===== src/rtl/traffic_monitor.sv =====
// Passive checker for the traffic_control light buses: flags bad encodings, green
// conflicts, illegal phase steps, countdown breaks and stuck phases; keeps sticky flags.
module traffic_monitor #(
    parameter int unsigned MAX_DWELL = 63
) (
    input  logic       clk,
    input  logic       rst_a,
    input  logic [2:0] A_lights,
    input  logic [2:0] B_lights,
    input  logic [3:0] num_out,
    input  logic [2:0] cases,
    input  logic       clr,
    output logic [4:0] err_pulse,
    output logic [4:0] err_sticky,
    output logic       err_any,
    output logic [7:0] err_cnt
);

    localparam logic [2:0] LT_GREEN  = 3'b001;
    localparam logic [2:0] LT_YELLOW = 3'b010;
    localparam logic [2:0] LT_RED    = 3'b100;

    function automatic logic is_onehot(input logic [2:0] l);
        return (l == LT_GREEN) || (l == LT_YELLOW) || (l == LT_RED);
    endfunction

    function automatic logic legal_step(input logic [2:0] prev, input logic [2:0] cur);
        return ((prev == LT_GREEN)  && (cur == LT_YELLOW)) ||
               ((prev == LT_YELLOW) && (cur == LT_RED))    ||
               ((prev == LT_RED)    && (cur == LT_GREEN));
    endfunction

    logic [2:0] pA_q, pA_d;
    logic [2:0] pB_q, pB_d;
    logic [3:0] pnum_q, pnum_d;
    logic [2:0] pcases_q, pcases_d;
    logic       valid_q, valid_d;
    logic [7:0] dwell_q, dwell_d;
    logic [4:0] pulse_q, pulse_d;
    logic [4:0] sticky_q, sticky_d;
    logic [7:0] cnt_q, cnt_d;

    logic okA, okB, chA, chB, gate;
    logic e_enc, e_conf, e_seq, e_cnt, e_stall;

    always_comb begin
        okA  = is_onehot(A_lights);
        okB  = is_onehot(B_lights);
        chA  = (A_lights != pA_q);
        chB  = (B_lights != pB_q);
        // Sequence and countdown rules only apply in steady normal mode with history.
        gate = valid_q && (cases == 3'd0) && (pcases_q == 3'd0);

        e_enc  = !okA || !okB;
        e_conf = okA && okB && !A_lights[2] && !B_lights[2];
        e_seq  = gate && ((chA && !legal_step(pA_q, A_lights)) ||
                          (chB && !legal_step(pB_q, B_lights)));
        if (chA || chB) begin
            e_cnt = gate && (pnum_q != 4'd0);
        end else begin
            e_cnt = gate && ((pnum_q == 4'd0) || (num_out != pnum_q - 4'd1));
        end

        if (!valid_q || chA || chB) begin
            dwell_d = 8'd0;
        end else if (dwell_q == 8'hFF) begin
            dwell_d = dwell_q;
        end else begin
            dwell_d = dwell_q + 8'd1;
        end
        e_stall = ({24'd0, dwell_d} > MAX_DWELL);

        pulse_d = {e_stall, e_cnt, e_seq, e_conf, e_enc};

        // A clear wins over this sample's accumulation; the pulse is still reported.
        if (clr) begin
            sticky_d = 5'd0;
            cnt_d    = 8'd0;
        end else begin
            sticky_d = sticky_q | pulse_d;
            cnt_d    = ((|pulse_d) && (cnt_q != 8'hFF)) ? cnt_q + 8'd1 : cnt_q;
        end

        pA_d     = A_lights;
        pB_d     = B_lights;
        pnum_d   = num_out;
        pcases_d = cases;
        valid_d  = 1'b1;
    end

    always_ff @(posedge clk) begin
        if (rst_a) begin
            pA_q     <= 3'd0;
            pB_q     <= 3'd0;
            pnum_q   <= 4'd0;
            pcases_q <= 3'd0;
            valid_q  <= 1'b0;
            dwell_q  <= 8'd0;
            pulse_q  <= 5'd0;
            sticky_q <= 5'd0;
            cnt_q    <= 8'd0;
        end else begin
            pA_q     <= pA_d;
            pB_q     <= pB_d;
            pnum_q   <= pnum_d;
            pcases_q <= pcases_d;
            valid_q  <= valid_d;
            dwell_q  <= dwell_d;
            pulse_q  <= pulse_d;
            sticky_q <= sticky_d;
            cnt_q    <= cnt_d;
        end
    end

    assign err_pulse  = pulse_q;
    assign err_sticky = sticky_q;
    assign err_any    = |sticky_q;
    assign err_cnt    = cnt_q;

endmodule


===== config.mk =====
export PLATFORM = asap7
export DESIGN_NAME = traffic_monitor
export DESIGN_NICKNAME = d
export VERILOG_FILES = /design/src/rtl/traffic_monitor.sv
export SDC_FILE = /design/constraint.sdc
export NUM_CORES = 1
export LEC_CHECK = 0
export BUFFER_PORTS_ARGS = -buffer_cell BUFx2_ASAP7_75t_R
export CORE_MARGIN = 1.2
export CORE_UTILIZATION = 30
export CORNER = WC
export CTS_CLUSTER_DIAMETER = 5
export CTS_CLUSTER_SIZE = 16
export DETAILED_ROUTE_END_ITERATION = 8
export SLEW_MARGIN = 15
export SYNTH_ARGS = -nofsm -noshare
export SYNTH_HDL_FRONTEND = slang
export SYNTH_SLANG_ARGS = --single-unit

===== constraint.sdc =====
# times in ps, capacitances in fF
create_clock -name clk -period 715 [get_ports clk]
set_clock_uncertainty 5 [all_clocks]
set_input_delay 143 -clock clk [delete_from_list [all_inputs] [get_ports clk]]
set_output_delay 143 -clock clk [all_outputs]
set_load 3 [all_outputs]

After elaboration in Yosys (flattened, before gate mapping)
Cells that the tools add are included.
{"block": "totals", "out_inout_bits": 19, "in_bits": 16, "register_bits": 40}
{"block": "op_classes", "reduce_logical": 45, "magnitude_cmp": 1, "mux": 4, "n_addsub": 3, "eq_ne": 17, "bitwise": 1}
{"operator": "logical AND 1 bit", "n": 17}
{"operator": "adder 8 x 1 -> 8 bit, second input constant", "n": 2}
{"operator": "two-way mux 8 bit", "n": 2}
{"operator": "logical OR 1 bit", "n": 14}
{"operator": "== test 3 x 1 -> 1 bit, second input constant", "n": 4}
{"operator": "== test 3 x 2 -> 1 bit, second input constant", "n": 4}
{"operator": "== test 3 bit, second input constant", "n": 4}
{"operator": "OR reduction 5 bit", "n": 2}
{"operator": "== test 8 bit, second input constant", "n": 1}
{"operator": "> comparator 8 x 6 -> 1 bit, second input constant", "n": 1}
{"operator": "inequality test 8 bit, second input constant", "n": 1}
{"operator": "zero test 1 bit", "n": 7}
{"operator": "zero test 3 bit", "n": 2}
{"operator": "inequality test 3 bit", "n": 2}
{"operator": "bitwise OR 5 bit", "n": 1}
{"operator": "zero test 4 bit", "n": 1}
{"operator": "inequality test 4 bit", "n": 1}
{"operator": "nonzero test 4 bit", "n": 1}
{"operator": "subtractor 4 x 1 -> 4 bit, second input constant", "n": 1}
{"operator": "two-way mux 1 bit", "n": 2}
{"operator": "OR reduction 2 bit", "n": 1}

Longest topological paths before layout
Gate-level depths: netlist (run 1).
{"block": "depth", "ltp_word": 10, "mapped_depth": 12}

Least setup slack after synthesis (run 1)
No wires, ideal clock.
{"block": "synth_timing", "path_kind": "input to register", "start": "in A_lights[2]", "end": "reg cnt_q[4], in the netlist err_cnt[4]", "setup_time_ps": 8.5, "required_time_ps": 701.5, "stages": 11, "arrival_time_ps": 572.1, "setup_slack_ps": 129.4, "cell_sequence": "BUFx6f XOR2x2 AND3x1 AND5x1 OR3x1 AND4x2 BUFx6f BUFx12f OAI21x1 OA211x2 BUFx2"}
{"block": "synth_via", "elab_chain_cells": 10}
{"element": "from (decl)", "line": "8", "rtl": "input logic [2:0] A_lights,"}
{"element": "parallel branches: the longest is 8 deep, another holds > comparator 8 x 6 -> 1 bit"}
{"element": "OR reduction 5 bit *", "line": "81", "rtl": "cnt_d = ((|pulse_d) && (cnt_q != 8'hFF)) ? cnt_q + 8'd1 : cnt_q;"}
{"element": "logical AND 1 bit *", "line": "81"}
{"element": "to (signal assigned)", "line": "111", "rtl": "cnt_q <= cnt_d;"}
{"element": "to (decl)", "line": "41", "rtl": "logic [7:0] cnt_q, cnt_d;"}
Every way passes the cells marked *.
A chain may end at the register's enable or synchronous reset.

Worst setup path in the final report (run 1)
{"block": "layout_timing", "start": "reg dwell_q[0]", "end": "reg cnt_q[6], in the netlist err_cnt[6]"}
{"block": "layout_via", "elab_chain_cells": 6}
{"element": "from (decl)", "line": "38", "rtl": "logic [7:0] dwell_q, dwell_d;"}
{"element": "from (signal assigned)", "line": "108", "rtl": "dwell_q <= dwell_d;"}
{"element": "adder 8 x 1 -> 8 bit or == test 8 bit (tied branches)", "line": "69, 66"}
{"element": "two-way mux 8 bit *", "line": "66", "rtl": "end else if (dwell_q == 8'hFF) begin"}
{"element": "two-way mux 8 bit *", "line": "64", "rtl": "if (!valid_q || chA || chB) begin"}
{"element": "> comparator 8 x 6 -> 1 bit *", "line": "71", "rtl": "e_stall = ({24'd0, dwell_d} > MAX_DWELL);"}
{"element": "OR reduction 5 bit *", "line": "81"}
{"element": "logical AND 1 bit *", "line": "81"}
Mark *: on every way between the ends. The rest lies on a longest branch, timed or not.

==> impl_metrics.tcl, run 1 <==
set metrics [dict create \
    cp_cell_sequence "OR3x1, OR2x2, OR3x1, AND3x1, OR3x1, AND4x2, OR3x1, AOI221x1" \
    status "completed" \
    finalNonFillerCells 316 \
    cp_slowest_cell "DFFHQNx1" \
    cellInternalPower_mw 0.07579 \
    ant_nets 0 \
    clock-sinks 40 \
    p_seq_share_pct 54.4 \
    hp-class "flop to flop" \
    dieArea_um2 144.8 \
    die_x_um 12.03 \
    yosysTopAreaCell "DFFHQNx1" \
    avgRoutedWirePerCell_um 1.383 \
    fin_tns_setup_ps 0 \
    critPathKind "flop to flop" \
    cts-root-buf "BUFx2" \
    power_density_nw_per_um2 3126 \
    fp.coreArea_um2 90.32 \
    cts.reportedPaths.clkPinSlew_ps 56 \
    clkPwrFrac_pct 33.3 \
    cts-resized-gates 0 \
    final_net_count 261 \
    hpwl_um 353.2 \
    synthTopCellsByArea "DFFHQNx1 (42%), INVx1 (6.1%), XOR2x2 (5.2%)" \
    track_usage_pct 3.820 \
    viasPerCell 5.633 \
    htreeDepth 2 \
    die_y_um 12.03 \
    multi_input_area_um2 13.09 \
    post-route-min-period_ps 546.0 \
    dr.first_iter.drc_count 34 \
    slew_violations 0 \
    ir_worst_vdd_mv 0.8780 \
    cts_tree "built" \
    dr_total_vias 1780 \
    yosysTopAreaCellShare_pct 41.88 \
    syn_nets 233 \
    cts_setup_buffers 0 \
    place_area_um2 30.98 \
    finalHoldViolations 0 \
    comb_power_share_pct 12.3 \
    end_kind "flop" \
    p_sw_mw 0.02346 \
    grt_pass1_vias 1646 \
    synth-seq-cells 40 \
    final_layout_size_suffix_gt1_share_pct 36.99 \
    tightestPinTransition_ps 148.3 \
    gp_congestion 0.5246 \
    grt_setup_unrepaired "no" \
    wl_um 437 \
    setup_viol 0 \
    stdcell_area_um2 31.87 \
    area_growth_pct 14.45 \
    fmax_ghz 1.832 \
    switching_share_pct 23.55 \
    nFillCells 463 \
    synth_area_um2 27.85 \
    syn-instance-count 217 \
    seq_area_frac_synth_pct 41.88 \
    power_mw 0.09964 \
    ys_types 29 \
    grt_overflow 0 \
    ios 35 \
    start_kind "flop" \
    antenna-diode-count 0 \
    seq_area_um2 11.66 \
    cpMostUsedCell "OR3x1" \
    clock_latency_ps 79 \
    max_cap_violations 0 \
    cts.path.max_buffers 2 \
    cp_data_arrival_time_ps 598 \
    dp_cells 308 \
    cts_hold_buf 0 \
    fin_crit_sh_pct 76.36 \
    relSlewSlack_pct 53.65 \
    io_buffers 34 \
    grt_pass1_wl_um 734 \
    synth_warnings 1 \
    hold_slack_ps 77.29 \
    p_leak_nw 385.4 \
    worstPathMaxFanout 14 \
    critPathRequiredTime_ps 767 \
    grt_max_degree 16 \
    dr.pass1.iters 4 \
    cpPeakStageDelay_ps 107 \
    cts_made_buffers 5 \
    synth_area_per_cell_um2 0.1283 \
    remaining_drc_errors 0 \
    initial_utilization_pct 30.83 \
    num_rows 35 \
]
metal layers:
metal  vias to the layer above  wire length (um)  track usage, %
M7                           -                 0               0
M6                           0                 0               0
M1                         762                 -               -
M4                          24                30           1.595
M5                           0                29           2.258
M2                         935               180           8.364
M3                          59               196           6.671
through the flow:
| step | setup slack, ps | util, % |
|---|---|---|
| after detailed placement | 107.5 | 34.30 |
| after global routing | 151.4 | 35.29 |
| final | 169.0 | 35.29 |
| after floorplan | 129.4 | - |
| after global placement | 113.4 | 34.30 |
| after CTS | 168.9 | 35.29 |
cell usage after synthesis, drive strengths merged:
cell type and n:
OR4 4, BUF 13, OA21 7, OA211 8, AOI21 5, AOI221 1
AOI22 1, AND3 10, NOR2 13, AND2 15, OR2 5, OAI21 8
AND4 9, AO21 3, XOR2 9, NAND2 6, OR3 13, DFFHQN 40
INV 39, OR5 2, AO32 1, AND5 2, XNOR2 3
cell families after synthesis:
group	synth area share, %
DFF	41.88
AOI/OAI and AO/OA	13.98
xor gates and xnor gates	6.911
buffers and inverters	11.10
and+or+nand+nor	26.13
cell usage in the layout, fill, tap and decap left out:
cell,synthesis,final
OA21x2,7,7
BUFx4f,0,1
AO32x1,1,1
BUFx2,8,39
AOI22x1,1,1
OR5x2,1,1
OR2x4,1,1
BUFx10,0,2
NAND2x1,6,6
AND5x1,2,2
OA211x2,8,8
AOI21x1,5,5
NOR2x1,13,13
AOI221x1,1,1
XNOR2x2,3,3
OR5x1,1,1
AND4x1,8,8
DFFHQNx1,40,40
XOR2x2,9,9
AO21x1,3,3
OR4x1,4,4
AND4x2,1,1
OR2x2,4,4
AND3x1,10,10
AND2x2,15,15
INVx1,39,39
OAI21x1,8,8
OR3x1,13,13
power groups by stage:
| stage | clock, mW | sequential, mW | combinational [mW] |
|---|---|---|---|
| 3_5_place_dp | 0 | 0.0564 | 0.0124 |
| 5_1_grt | 0.0355 | 0.0544 | 0.0130 |
| 2_1_floorplan | 0 | 0.0562 | 0.0106 |
| 6_report | 0.0332 | 0.0542 | 0.0122 |
| 3_3_place_gp | 0 | 0.0564 | 0.0123 |
| 4_1_cts | 0.0338 | 0.0542 | 0.0124 |
final cells by class:
cell class	instances	area share, %
inverters	39	5.352
flip-flops and latches	40	36.60
well taps	70	6.404
repair buffers	34	7.777
clock buffers	8	2.790
multi-input cells	125	41.08
worst paths after layout:
check / start / end / slack, ps / cells past startpoint
max reg2reg: dwell_q[0] / err_cnt[6] / 169 / 8
max: dwell_q[0] / err_cnt[6] / 169 / 8
min reg2reg: err_sticky[4] / err_sticky[4] / 77 / 1
min: err_sticky[4] / err_sticky[4] / 77 / 1
critical path, delay by kind of cell, from the launching register on:
kind,cells,cell delay (ps)
AO/OA/AOI/OAI,1,22
AND/OR/NAND/NOR,7,388
flip-flops,1,107
state kept, by name, indices dropped and copies added, names as in the netlist:
| name | count |
|---|---|
| pcases_q | 3 |
| pnum_q | 4 |
| pB_q | 3 |
| pA_q | 3 |
| err_pulse | 5 |
| err_sticky | 5 |
| err_cnt | 8 |
| dwell_q | 8 |
| valid_q | 1 |
(Power assumes the default switching activity.)
==> run 2: changes to the inputs <==
clock period = 467 ps   (was 715 ps; I/O delays follow)
==> impl_metrics.tcl, run 2 (synthesized netlist as in run 1, its figures left out) <==
set metrics [dict create \
    cts_made_buffers 5 \
    remaining_drc_errors 0 \
    htreeDepth 2 \
    final_net_count 305 \
    comb_power_share_pct 14.4 \
    p_seq_share_pct 50.3 \
    setup_viol 7 \
    place_area_um2 33.84 \
    grt_setup_unrepaired "yes" \
    end_kind "flop" \
    status "finished with violations" \
    critPathRequiredTime_ps 522 \
    final_common_cell "BUFx2" \
    die_y_um 12.03 \
    setup_ws_ps -20.81 \
    hp-class "primary input to flop" \
    initial_utilization_pct 30.83 \
    switching_share_pct 22.63 \
    wl_m4_um 30 \
    wl_um 456 \
    critPathKind "flop to flop" \
    grt_max_degree 15 \
    grt_pass1_vias 1898 \
    p_sw_mw 0.03699 \
    max_cap_violations 0 \
    die_x_um 12.03 \
    grt_pass1_wl_um 762 \
    slew_violations 0 \
    final_layout_size_suffix_gt1_share_pct 47.06 \
    clkPwrFrac_pct 35.3 \
    cts.path.max_buffers 2 \
    io_buffers 34 \
    cts.reportedPaths.clkPinSlew_ps 55 \
    dr_total_vias 1905 \
    fin_tns_setup_ps -132.0 \
    track_usage_pct 3.906 \
    cts_tree "built" \
    ios 35 \
    cp_slowest_cell "DFFHQNx1" \
    fin_crit_sh_pct 104.5 \
    finalHoldViolations 0 \
    ant_nets 0 \
    grt_overflow 0 \
    fp.coreArea_um2 90.32 \
    worstPathMaxFanout 3 \
    cp_cell_sequence "BUFx3, OA21x2, OAI21x1, AO32x1, AND5x1, OR3x1, AND4x2, BUFx6f, OR3x1, AND3x1" \
    ir_worst_vdd_mv 1.934 \
    dr.first_iter.drc_count 25 \
    area_growth_pct 27.75 \
    wl_m2_um 193 \
    cpPeakStageDelay_ps 99 \
    dr.pass1.iters 2 \
    clock-sinks 40 \
    antenna-diode-count 0 \
    p_leak_nw 462.0 \
    wl_m3_um 201 \
    cellInternalPower_mw 0.1260 \
    start_kind "flop" \
    power_density_nw_per_um2 4596 \
    tightestPinTransition_ps 80.67 \
    hpwl_um 372.5 \
    fmax_ghz 2.050 \
    final_cell_mix "BUFx2 (74), DFFHQNx1 (40), INVx1 (39)" \
    cpMostUsedCell "OR3x1" \
    avgRoutedWirePerCell_um 1.270 \
    place_worst_setup_slack_ps -74.26 \
    post-route-min-period_ps 487.8 \
    relSlewSlack_pct 74.79 \
    clock_latency_ps 80 \
    num_rows 35 \
    viasPerCell 5.306 \
    violations "setup timing" \
    gp_congestion 0.5326 \
    dieArea_um2 144.8 \
    stdcell_area_um2 35.58 \
    cts-root-buf "BUFx2" \
    cp_data_arrival_time_ps 542 \
]
run 2: cell types whose count changed in the layout (fill, tap and decap cells not counted), sizes merged:
cell,change
BUF,+43
run 2: layout make-up:
cell class / count / area (um^2)
clock buffers: 7 / 1.006
fillers: 492 / 54.75
inverters: 39 / 1.706
multi-input cells: 125 / 13.17
flip-flops and latches: 40 / 11.66
well taps: 70 / 2.041
repair buffers: 78 / 5.992
run 2: path summary, 6_finish.rpt:
check | start | end | slack [ps] | cells after the start
max reg2reg | pnum_q[2] | err_cnt[5] | -21 | 10
max | pnum_q[2] | err_cnt[5] | -21 | 10
min reg2reg | err_sticky[1] | err_sticky[1] | 77 | 1
min | num_out[3] | pnum_q[3] | 36 | 2
run 2: worst max-delay path, delay by kind of cell (launching register included):
family	cells	cell delay, ps
AO/OA/AOI/OAI	3	87
buffers and inverters	2	70
flip-flops	1	99
AND/OR/NAND/NOR	5	208
run 2: repair_timing:
item | 4_1_cts | 5_1_grt
hold buffers | 0 | 0
resized for setup | 1 | 1
setup buffers | 2 | 5
setup endpoints to repair | 8 | 9
pin swaps | 1 | 4
gates cloned | 0 | 0
run 2: routing by layer:
metal	part of all wire, %	GRT usage (%)	up-vias
M7	0	0	-
M6	0	0	0
M5	6.6	2.230	0
M4	6.6	1.325	20
M3	44	7.168	76
M2	42	8.495	960
M1	-	-	849
run 2: power by group through the flow:
stage | combinational, mW | clock, mW | sequential [mW]
6_report | 0.0235 | 0.0578 | 0.0822
3_5_place_dp | 0.0227 | 0 | 0.0856
4_1_cts | 0.0235 | 0.0585 | 0.0822
2_1_floorplan | 0.0163 | 0 | 0.0860
3_3_place_gp | 0.0225 | 0 | 0.0856
5_1_grt | 0.0249 | 0.0606 | 0.0824
run 2: through the flow:
step	total power [mW]	hold slack [ps]	util, %	cells
after CTS	0.1643	33.51	38.92	354
final	0.1635	35.78	39.39	359
after floorplan	0.1022	74.75	-	217
after global routing	0.1679	29.80	39.39	359
after global placement	0.1081	78.52	37.47	345
after detailed placement	0.1083	78.58	37.47	345
==> run 3: changes to the inputs <==
clock period = 510 ps   (was 467 ps; I/O delays follow)
==> impl_metrics.tcl, run 3 (synthesized netlist as in run 1, its figures left out) <==
set metrics [dict create \
    power_density_nw_per_um2 4335 \
    holdCritStartpoint "cases[2]" \
    clock_latency_ps 82 \
    cp_data_arrival_time_ps 574 \
    wl_m2_um 213 \
    grt_setup_unrepaired "no" \
    clock-sinks 40 \
    grt_pass1_wl_um 798 \
    hp-class "primary input to flop" \
    final_cell_mix "BUFx2 (56), DFFHQNx1 (40), INVx1 (39)" \
    htreeDepth 2 \
    ir_worst_vdd_mv 1.415 \
    hold_slack_ps 36.14 \
    rr_worst_depth 10 \
    ios 35 \
    grt_pass1_vias 1859 \
    tightestPinTransition_ps 82.40 \
    dr.first_iter.drc_count 41 \
    setup_viol 0 \
    cpPeakStageDelay_ps 101 \
    gp_congestion 0.5114 \
    max_cap_violations 0 \
    area_growth_pct 21.78 \
    dr_total_vias 1837 \
    cts-root-buf "BUFx2" \
    fin_tns_setup_ps 0 \
    rr_endpoint "err_cnt[2]" \
    dieArea_um2 144.8 \
    remaining_drc_errors 0 \
    viasPerCell 5.451 \
    place_worst_setup_slack_ps -19.42 \
    hold_end "pcases_q[2]" \
    wl_m4_um 36 \
    cpMostUsedCell "OAI21x1" \
    finalNonFillerCells 337 \
    final_layout_size_suffix_gt1_share_pct 42.70 \
    final_net_count 282 \
    dp_cells 327 \
    p_leak_nw 431.2 \
    wl_um 470 \
    end_kind "flop" \
    final_common_cell "BUFx2" \
    slew_violations 0 \
    cp_slowest_cell "DFFHQNx1" \
    grt_overflow 0 \
    hpwl_um 386.8 \
    num_rows 35 \
    whs_path_depth 2 \
    dr.pass1.iters 4 \
    finalHoldViolations 0 \
    ant_nets 0 \
    critPathRequiredTime_ps 590 \
    setup_ws_ps 16.22 \
    place_area_um2 32.76 \
    fmax_ghz 2.025 \
    critPathKind "flop to flop" \
    r2r-start "pnum_q[2]" \
    cts_made_buffers 5 \
    rrSetupSlack_ps 16 \
    cp_cell_sequence "BUFx2, OA21x2, OAI21x1, AO32x1, AND5x1, OR3x1, AND4x2, BUFx6f, OAI21x1, OA211x2" \
    fin_util_pct 37.55 \
    cts.reportedPaths.clkPinSlew_ps 63 \
    wl_m3_um 203 \
    cts_tree "built" \
    fin_crit_sh_pct 96.82 \
    power_mw 0.1470 \
    grt_max_degree 15 \
    status "completed" \
    antenna-diode-count 0 \
    die_x_um 12.03 \
    relSlewSlack_pct 74.25 \
    critPathTopFamily "compound AO/OA/AOI/OAI gates" \
    io_buffers 34 \
    fp.coreArea_um2 90.32 \
    start_kind "flop" \
    stdcell_area_um2 33.91 \
    timing.critical_path.buf_inv 2 \
    die_y_um 12.03 \
    post-route-min-period_ps 493.8 \
    worstPathMaxFanout 7 \
    avgRoutedWirePerCell_um 1.395 \
    initial_utilization_pct 30.83 \
    track_usage_pct 4.147 \
    cts.path.max_buffers 2 \
]
run 3: how the worst max path moves through the flow:
stage | start | to | slack [ps] | cells past startpoint
after floorplan | dwell_q[0] | err_cnt[4] | -30 | 11
after global placement | num_out[2] | err_cnt[6] | -17 | 10
after detailed placement | num_out[2] | err_cnt[6] | -19 | 10
after CTS | dwell_q[2] | err_cnt[6] | 7 | 9
after global routing | dwell_q[2] | err_cnt[6] | 2 | 9
final | pnum_q[2] | err_cnt[2] | 16 | 10
run 3: per-layer routing:
layer / up-vias / share of wire (%) / track usage, %
M5: 0 / 3.6 / 1.478
M7: - / 0 / 0
M4: 18 / 7.7 / 1.677
M6: 0 / 0 / 0
M1: 804 / - / -
M2: 945 / 45 / 9.651
M3: 70 / 43 / 7.520
run 3: report_power, final:
group,switching [mW],internal (mW)
Sequential,0.00143,0.0741
Combinational,0.00897,0.0106
Clock,0.0263,0.0252
run 3: cell type report:
class,count,area (um^2)
Multi-Input combinational cell,125,13.33
Clock inverter,2,0.1895
Sequential cell,40,11.66
Clock buffer,6,0.8019
Inverter,39,1.706
Fill cell,477,56.41
Timing Repair Buffer,55,4.184
Tap cell,70,2.041
run 3: what timing repair did:
action,CTS,global route
setup buffers,0,2
hold buffers,0,0
resized for setup,0,1
endpoints found under the setup margin,0,1
run 3: worst reg2reg max path, stage delays in order (launching register included):
cell      delay (ps)
DFFHQNx1         101
BUFx2             42
OA21x2            38
OAI21x1           11
AO32x1            38
AND5x1            59
OR3x1             30
AND4x2            64
BUFx6f            38
OAI21x1           14
OA211x2           56
